File: config.mk
export PLATFORM = ihp-sg13g2
export DESIGN_NAME = hilo_muldiv_controller
export DESIGN_NICKNAME = d
export VERILOG_FILES = /design/src/rtl/hilo_muldiv_controller.sv
export SDC_FILE = /design/constraint.sdc
export NUM_CORES = 2
export LEC_CHECK = 0
export BUFFER_PORTS_ARGS = -buffer_cell sg13g2_buf_2
export CAP_MARGIN = 20
export CORE_MARGIN = 20
export CORE_UTILIZATION = 30
export DETAILED_ROUTE_END_ITERATION = 7
export SLEW_MARGIN = 40
export SYNTH_ARGS = -nofsm -noshare
export SYNTH_HDL_FRONTEND = slang
export SYNTH_SLANG_ARGS = --single-unit
File: constraint.sdc
create_clock -name Clock -period 14.2 [get_ports Clock]
set_clock_uncertainty 0.05 [all_clocks]
set_input_delay 2.84 -clock Clock [delete_from_list [all_inputs] [get_ports Clock]]
set_output_delay 2.84 -clock Clock [all_outputs]
set_load 0.05 [all_outputs]
File: src/rtl/hilo_muldiv_controller.sv
// hilo_muldiv_controller: sequences every HI/LO write (multiply, restoring divide, MTHI/MTLO).
// Define HILO_MADD_EN to implement MADD/MADDU/MSUB/MSUBU; otherwise opcodes 7-10 act as NOP.
module hilo_muldiv_controller #(
   parameter int MUL_CYCLES = 2
) (
   input  logic        Clock,
   input  logic        Reset,
   input  logic        Start,
   input  logic [3:0]  Op,
   input  logic [31:0] A,
   input  logic [31:0] B,
   input  logic [63:0] HiLoReg,
   input  logic        ReadRequest,
   output logic        Busy,
   output logic        Stall,
   output logic        WriteEnable,
   output logic [63:0] WriteData,
   output logic        DivByZero
);
   localparam logic [3:0] OP_MULT = 4'd1, OP_MULTU = 4'd2, OP_DIV = 4'd3, OP_DIVU = 4'd4;
   localparam logic [3:0] OP_MTHI = 4'd5, OP_MTLO = 4'd6, OP_MADD = 4'd7, OP_MADDU = 4'd8;
   localparam logic [3:0] OP_MSUB = 4'd9, OP_MSUBU = 4'd10;
   typedef enum logic [2:0] {IDLE, MUL, DIV, FIX, WRITE} state_t;
   state_t      state_q, state_d;
   logic [3:0]  op_q, op_d;
   logic [31:0] a_q, a_d, b_q, b_d, rem_q, rem_d, quo_q, quo_d, dvs_q, dvs_d;
   logic [4:0]  cnt_q, cnt_d;
   logic        accept, in_div, in_mov, div_q, sdiv_q, msigned, ge;
   logic [32:0] shl;
   logic [31:0] sub;
   logic [63:0] ax, bx, prod, acc, wdata;
`ifdef HILO_MADD_EN
   assign accept = Start && state_q == IDLE && Op inside {[OP_MULT:OP_MSUBU]};
   assign acc = (op_q == OP_MADD || op_q == OP_MADDU) ? HiLoReg + prod
              : (op_q == OP_MSUB || op_q == OP_MSUBU) ? HiLoReg - prod : prod;
`else
   assign accept = Start && state_q == IDLE && Op inside {[OP_MULT:OP_MTLO]};
   assign acc = prod;
`endif
   assign in_div  = Op == OP_DIV || Op == OP_DIVU;
   assign in_mov  = Op == OP_MTHI || Op == OP_MTLO;
   assign div_q   = op_q == OP_DIV || op_q == OP_DIVU;
   assign sdiv_q  = op_q == OP_DIV;
   assign msigned = op_q == OP_MULT || op_q == OP_MADD || op_q == OP_MSUB;
   assign ax      = {{32{msigned & a_q[31]}}, a_q};
   assign bx      = {{32{msigned & b_q[31]}}, b_q};
   assign prod    = ax * bx;
   // One restoring step: the partial remainder always stays below the divisor, so 32 bits hold it
   assign shl     = {rem_q, quo_q[31]};
   assign ge      = shl >= {1'b0, dvs_q};
   assign sub     = shl[31:0] - dvs_q;
   assign wdata   = op_q == OP_MTHI ? {a_q, HiLoReg[31:0]}
                  : op_q == OP_MTLO ? {HiLoReg[63:32], a_q}
                  : div_q ? {rem_q, quo_q} : acc;
   assign Busy        = state_q != IDLE;
   assign Stall       = ReadRequest && Busy;
   assign WriteEnable = state_q == WRITE;
   assign WriteData   = WriteEnable ? wdata : 64'd0;
   assign DivByZero   = WriteEnable && div_q && b_q == 32'd0;
   always_comb begin
      state_d = state_q;
      op_d    = op_q;
      a_d     = a_q;
      b_d     = b_q;
      cnt_d   = cnt_q;
      rem_d   = rem_q;
      quo_d   = quo_q;
      dvs_d   = dvs_q;
      unique case (state_q)
         IDLE: if (accept) begin
            op_d    = Op;
            a_d     = A;
            b_d     = B;
            rem_d   = 32'd0;
            quo_d   = (Op == OP_DIV && A[31]) ? -A : A;
            dvs_d   = (Op == OP_DIV && B[31]) ? -B : B;
            cnt_d   = in_div ? 5'd31 : 5'(MUL_CYCLES - 2);
            state_d = in_mov ? WRITE : in_div ? DIV : MUL_CYCLES == 1 ? WRITE : MUL;
         end
         MUL: begin
            cnt_d   = cnt_q - 5'd1;
            state_d = cnt_q == 5'd0 ? WRITE : MUL;
         end
         DIV: begin
            rem_d   = ge ? sub : shl[31:0];
            quo_d   = {quo_q[30:0], ge};
            cnt_d   = cnt_q - 5'd1;
            state_d = cnt_q == 5'd0 ? FIX : DIV;
         end
         FIX: begin
            // Divide by zero still ran its iterations; the result is forced here
            rem_d   = b_q == 32'd0 ? a_q : (sdiv_q && a_q[31]) ? -rem_q : rem_q;
            quo_d   = b_q == 32'd0 ? 32'hFFFF_FFFF : (sdiv_q && (a_q[31] ^ b_q[31])) ? -quo_q : quo_q;
            state_d = WRITE;
         end
         WRITE: state_d = IDLE;
         default: state_d = IDLE;
      endcase
   end
   always_ff @(posedge Clock) begin
      if (Reset) begin
         state_q <= IDLE;
         op_q    <= 4'd0;
         a_q     <= 32'd0;
         b_q     <= 32'd0;
         cnt_q   <= 5'd0;
         rem_q   <= 32'd0;
         quo_q   <= 32'd0;
         dvs_q   <= 32'd0;
      end else begin
         state_q <= state_d;
         op_q    <= op_d;
         a_q     <= a_d;
         b_q     <= b_d;
         cnt_q   <= cnt_d;
         rem_q   <= rem_d;
         quo_q   <= quo_d;
         dvs_q   <= dvs_d;
      end
   end
endmodule

Word-level counts from Yosys, hierarchy flattened
Cells that the tools add are included.
Cells by class
  magnitude comparators: 3
  muxes and demuxes: 24
  equality and inequality tests: 18
  $add $sub $neg: 6
  reductions and logical operators: 26
  $mul: 1
  bitwise operators: 3
Operators with widths (number)
  two-way mux 32 bit: 9
  two-way mux 64 bit: 4
  case mux 32 bit (3 select lines): 2
  negation 32 bit: 4
  multiplier 33 x 33 -> 64 bit: 1
  greater-or-equal comparator 33 x 32 -> 1 bit: 1
  logical NOT 32 bit: 1
  subtractor 32 bit: 1
  equality test 4 x 3 -> 1 bit (second input constant): 7
  case mux 3 bit (4 select lines): 1
  logical AND 1 bit: 10
  two-way mux 5 bit: 2
  case mux 5 bit (2 select lines): 1
  two-way mux 3 bit: 3
  equality test 4 x 2 -> 1 bit (second input constant): 2
  equality test 3 x 2 -> 1 bit (second input constant): 2
  != test 3 bit (second input constant): 2
  AND reduction 3 bit: 2
  nonzero test 3 bit: 2
  logical NOT 5 bit: 1
  logical OR 1 bit: 5
  subtractor 5 x 1 -> 5 bit (second input constant): 1
  equality test 4 x 1 -> 1 bit (second input constant): 1
  equality test 4 bit (second input constant): 1
  other kinds (13): 15
Storage, ports and cells
  register bits: 172
  logic and storage cells: 89
  input bits: 136
  output and inout port bits: 68

Depth between registers and ports, before layout
  word-level depth: 9
  depth in mapped cells: 51
  depth with buffers taken out: 34

Worst setup path after synthesis
No wires, ideal clock.
  kind: reg2out
  from: reg a_q[5]
  to: out WriteData[63]
  path buffers: 12
  stages on the path, launching flop included: 46
  data arrival time: 5.351 ns
  data required time: 11.310 ns
  setup slack: 5.959 ns
  path through: dfrbpq_1 buf_16 buf_8 buf_4 nand4_1 o21ai_1 inv_1 xnor2_1 xnor2_1 xnor2_1 a221oi_1 buf_1 xnor2_1 xnor2_1 buf_8 nor3_1 or4_1 nor4_1 [10 not listed] buf_8 a22oi_1 buf_4 o21ai_1 buf_4 a21o_2 a22oi_1 buf_4 a21o_1 buf_4 o21ai_1 a221oi_1 o21ai_1 a21o_2 a21oi_1 o21ai_1 xnor2_1 a21oi_1
Between the ends
  word-level cells in the longest chain between the ends: 5
RTL lines
  start, declared: RTL line 26  | logic [31:0] a_q, a_d, b_q, b_d, rem_q, rem_d, quo_q, quo_d, dvs_q, dvs_d;
  start signal, assigned: RTL line 104  | a_q <= 32'd0;
  start signal, assigned: RTL line 113  | a_q <= a_d;
  multiplier 33 x 33 -> 64 bit: RTL line 47  | assign prod = ax * bx;
  two-way mux 64 bit: RTL line 54  | : div_q ? {rem_q, quo_q} : acc;
  two-way mux 64 bit: RTL line 53  | : op_q == OP_MTLO ? {HiLoReg[63:32], a_q}
  two-way mux 64 bit: RTL line 52  | assign wdata = op_q == OP_MTHI ? {a_q, HiLoReg[31:0]}
  two-way mux 64 bit: RTL line 58  | assign WriteData = WriteEnable ? wdata : 64'd0;
  end, declared: RTL line 17  | output logic [63:0] WriteData,
No other way between the ends.

Final worst setup path
  from: reg a_q[4]
  to: out WriteData[62]
The elaborated chain is that of the path after synthesis.

==> flow_summary.ini <==
[power]
pwr_density_cell_mw_per_mm2 = 17.6
switching_power_uw = 728
internal_power_mw = 1.44
p_clk_frac = 0.333
p_sw_frac = 0.333
power.share.sequential = 0.330
leakage_nw = 19200
comb_power_share = 0.336
ir_worst_vdd_v = 0.00204

[clock_network]
clock_buffers_created_by_tritoncts = 49
cells_resized_by_post_cts_repair = 0
ctsHtreeMaxLevel = 5
cts.sinks = 171
clock_latency_ns = 0.30
tritoncts_clock_tree = built
cts_max_path_buffers = 3
cts.root.buffer_cell = buf_16
cts.clk_slew.worst_paths_ns = 0.02
hold_fix_buffers_cts = 0
post-cts-setup-buffers = 0

[die]
die_area_mm2 = 0.484
nWellTaps = 0
num_rows = 172
start_util = 0.303
floorplan.io_pins = 204
die_y_um = 696
core_area_mm2 = 0.426
die_width_um = 696

[sta]
max_clock_freq_ghz = 0.0906
hold_violations = 0
final-setup-viol-count = 0
timing.max_slew.rel_slack = 0.632
post_route_setup_tns_ns = 0
final-max-slew-violation-count = 0
fanout_violations = 1
post-route-period-util = 0.778
timing_worst_slew_pin_value_ns = 0.924
grt_setup_unrepaired = no
fin_crit_ns = 11.04
hold_ws_ns = 0.256
final.setup.worst_slack_ns = 3.16

[synth]
yosys.cell_count.top_type = nand2_1
synthesis.yosys.warnings = 1
synth.area.mux_share = 0.00576
most_used_dff_post_synth = dfrbpq_1
synth_seq_area_share = 0.0649
simple_gate_portion_of_the_synthesized_area = 0.318
synth_area_leaders = xnor2_1, nand2_1, o21ai_1
synth_comb_area_leader = simple AND/OR/NAND/NOR gates
synth_commonest_cells = nand2_1, xnor2_1, o21ai_1, nor2_1, buf_1
synthDominantAreaCellType = xnor2_1
ys_ff_latch = 171
synth_cell_type_count = 40
synthesis.area_per_instance_um2 = 10.7
synth_top_cell_area_share = 0.205
synth_compound_gate_area_share = 0.205
synth.cell_area_mm2 = 0.129
yosys.area_share.xor_xnor = 0.267
synthCells = 12016

[cells_and_area]
post_route_cells_drive_above_1_share = 0.0242
layoutNonFillerInstCount = 11799
flow.area_growth_from_synthesis_pct = -3.85
num-nets-final = 11925

[detailed_routing]
vias_per_cell = 6.45
number_of_drc_violations_after_detailed_routing_iteration_0 = 5053
dr_total_vias = 76088
metal2Wirelength_um = 147000
post_drt_wl_per_cell_um = 27.9
drcViolationCount = 0
drt_pass1_iterations = 8
postRouteWirelength_um = 329000
route.metal4.wl_um = 23200
routed-wl-metal3_um = 158000
drtAntennaViolNets = 0

[place]
io_buffers = 203
hpwl_um = 281000
place.gp.congestion = 0.554
dp_cells = 11738
pre_cts_ws_ns = 3.46

[grt]
antenna_found_initial = 6
grt_max_degree = 17
grt-ovfl-total = 0
grt.total_usage = 0.0834
grt_first_pass_wirelength_um = 486000
grt_pass1_vias = 70603

[worst_setup_path]
critPathArrivalTime_ns = 8.15
timing.critical_path.slowest_cell_delay_ns = 0.38
setup.worst_path.class = register to output port
critical_path.reg2reg.startpoint = b_q[0]$_SDFFE_PP0P_
crit_path_cell_count = 40
worst-path-buf-inv = 8
critPathCaptureType = output port
cp_top_family = compound AO/OA/AOI/OAI gates
highest_net_fanout_along_the_worst_path = 8
cp_slowest_cell = a221oi_1
worstReg2RegEnd = rem_q[23]$_SDFFE_PP0P_
worst_setup_path_start_kind = register
r2r.worst_path.cells = 38
critPathMostFrequentCell = o21ai_1
reg2reg_setup_slack_ns = 7.73
cp.required_ns = 11.31

[outcome]
failed_checks = fanout limit
result_of_the_run = finished, violations left

[min_path]
whs_path_depth = 2
holdCritPathClass = register to register
hold_start = cnt_q[3]$_SDFFE_PP0P_
holdPathEnd = cnt_q[3]$_SDFFE_PP0P_

[job]
maxCapViolCount = 0
## layout make-up
| type | instances | area (µm²) |
|---|---|---|
| flip-flops and latches | 171 | 8380 |
| clock buffers | 49 | 2220 |
| diodes | 1 | 5.44 |
| clock inverters | 11 | 59.9 |
| repair buffers | 1037 | 7890 |
| multi-input cells | 10070 | 103000 |
| tie cells | 171 | 1240 |
| fillers | 29917 | 302000 |
| inverters | 289 | 1580 |
## how the worst max path moves through the flow
stage / from / slack (ns) / endpoint
after global placement: a_q[4]$_SDFFE_PP0P_ / 3.58 / WriteData[62]
final: a_q[4]$_SDFFE_PP0P_ / 3.16 / WriteData[62]
after floorplan: a_q[5]$_SDFFE_PP0P_ / 5.96 / WriteData[63]
after CTS: a_q[4]$_SDFFE_PP0P_ / 3.04 / WriteData[62]
after global routing: a_q[4]$_SDFFE_PP0P_ / 2.24 / WriteData[62]
after detailed placement: a_q[4]$_SDFFE_PP0P_ / 3.46 / WriteData[62]
## power groups by stage
stage	Combinational (mW)	Sequential, mW	Clock [mW]
6_report	0.737	0.723	0.730
5_1_grt	0.802	0.725	0.732
4_1_cts	0.722	0.722	0.711
3_5_place_dp	0.718	0.726	0
3_3_place_gp	0.713	0.726	0
2_1_floorplan	0.614	0.695	0
## placed cells by master, fill, tap and decap left out, types with 62 or more instances in the layout
master,Yosys,routed
nand2_1,1998,1998
and2_1,337,337
nor2_1,981,981
or2_1,295,295
a21oi_1,853,853
or3_1,62,62
inv_1,285,296
nand2b_1,233,233
nand4_1,184,184
xor2_1,554,554
a221oi_1,156,156
nand3_1,228,228
nor2b_1,185,185
dfrbpq_1,171,171
nor3_1,267,267
and3_1,73,73
xnor2_1,1821,1821
o21ai_1,1179,1179
buf_2,227,203
buf_1,889,834
a22oi_1,253,253
tiehi,1,171
a21o_1,229,229
## metal layers
layer   global-route usage  vias to the layer above  part of all wire
Metal1                   -                    38491                 -
Metal2               0.184                    34791              0.45
Metal3               0.148                     2712              0.48
Metal4             0.00402                       94             0.071
Metal5            0.000657                        -            0.0041
## worst min-delay path: stages, from the launching register on
cell	delay, ns
dfrbpq_1	0.17
a22oi_1	0.06
nor2_1	0.04
## sequential cells by signal, summed over array words and instances (netlist names)
name     count
op_q         4
rem_q       32
cnt_q        5
dvs_q       31
state_q      3
b_q         32
a_q         32
quo_q       32
## metrics by stage
step	area (µm²)	utilization	power (mW)
2_1_floorplan	130000	-	1.31
3_3_place_gp	122000	0.286	1.44
3_5_place_dp	122000	0.286	1.44
4_1_cts	124000	0.291	2.15
5_1_grt	124000	0.291	2.26
6_report	124000	0.291	2.19
## cell families (layout without fill, tap and decap cells)
family | count (synthesis) | count (layout)
AND/OR/NAND/NOR | 4973 | 4973
AO/OA/AOI/OAI | 2681 | 2681
XOR/XNOR | 2375 | 2375
buffers and inverters | 1774 | 1386
flip-flops | 171 | 171
multiplexers | 41 | 41
other | 1 | 172
Power figures use the tool's default switching activity.
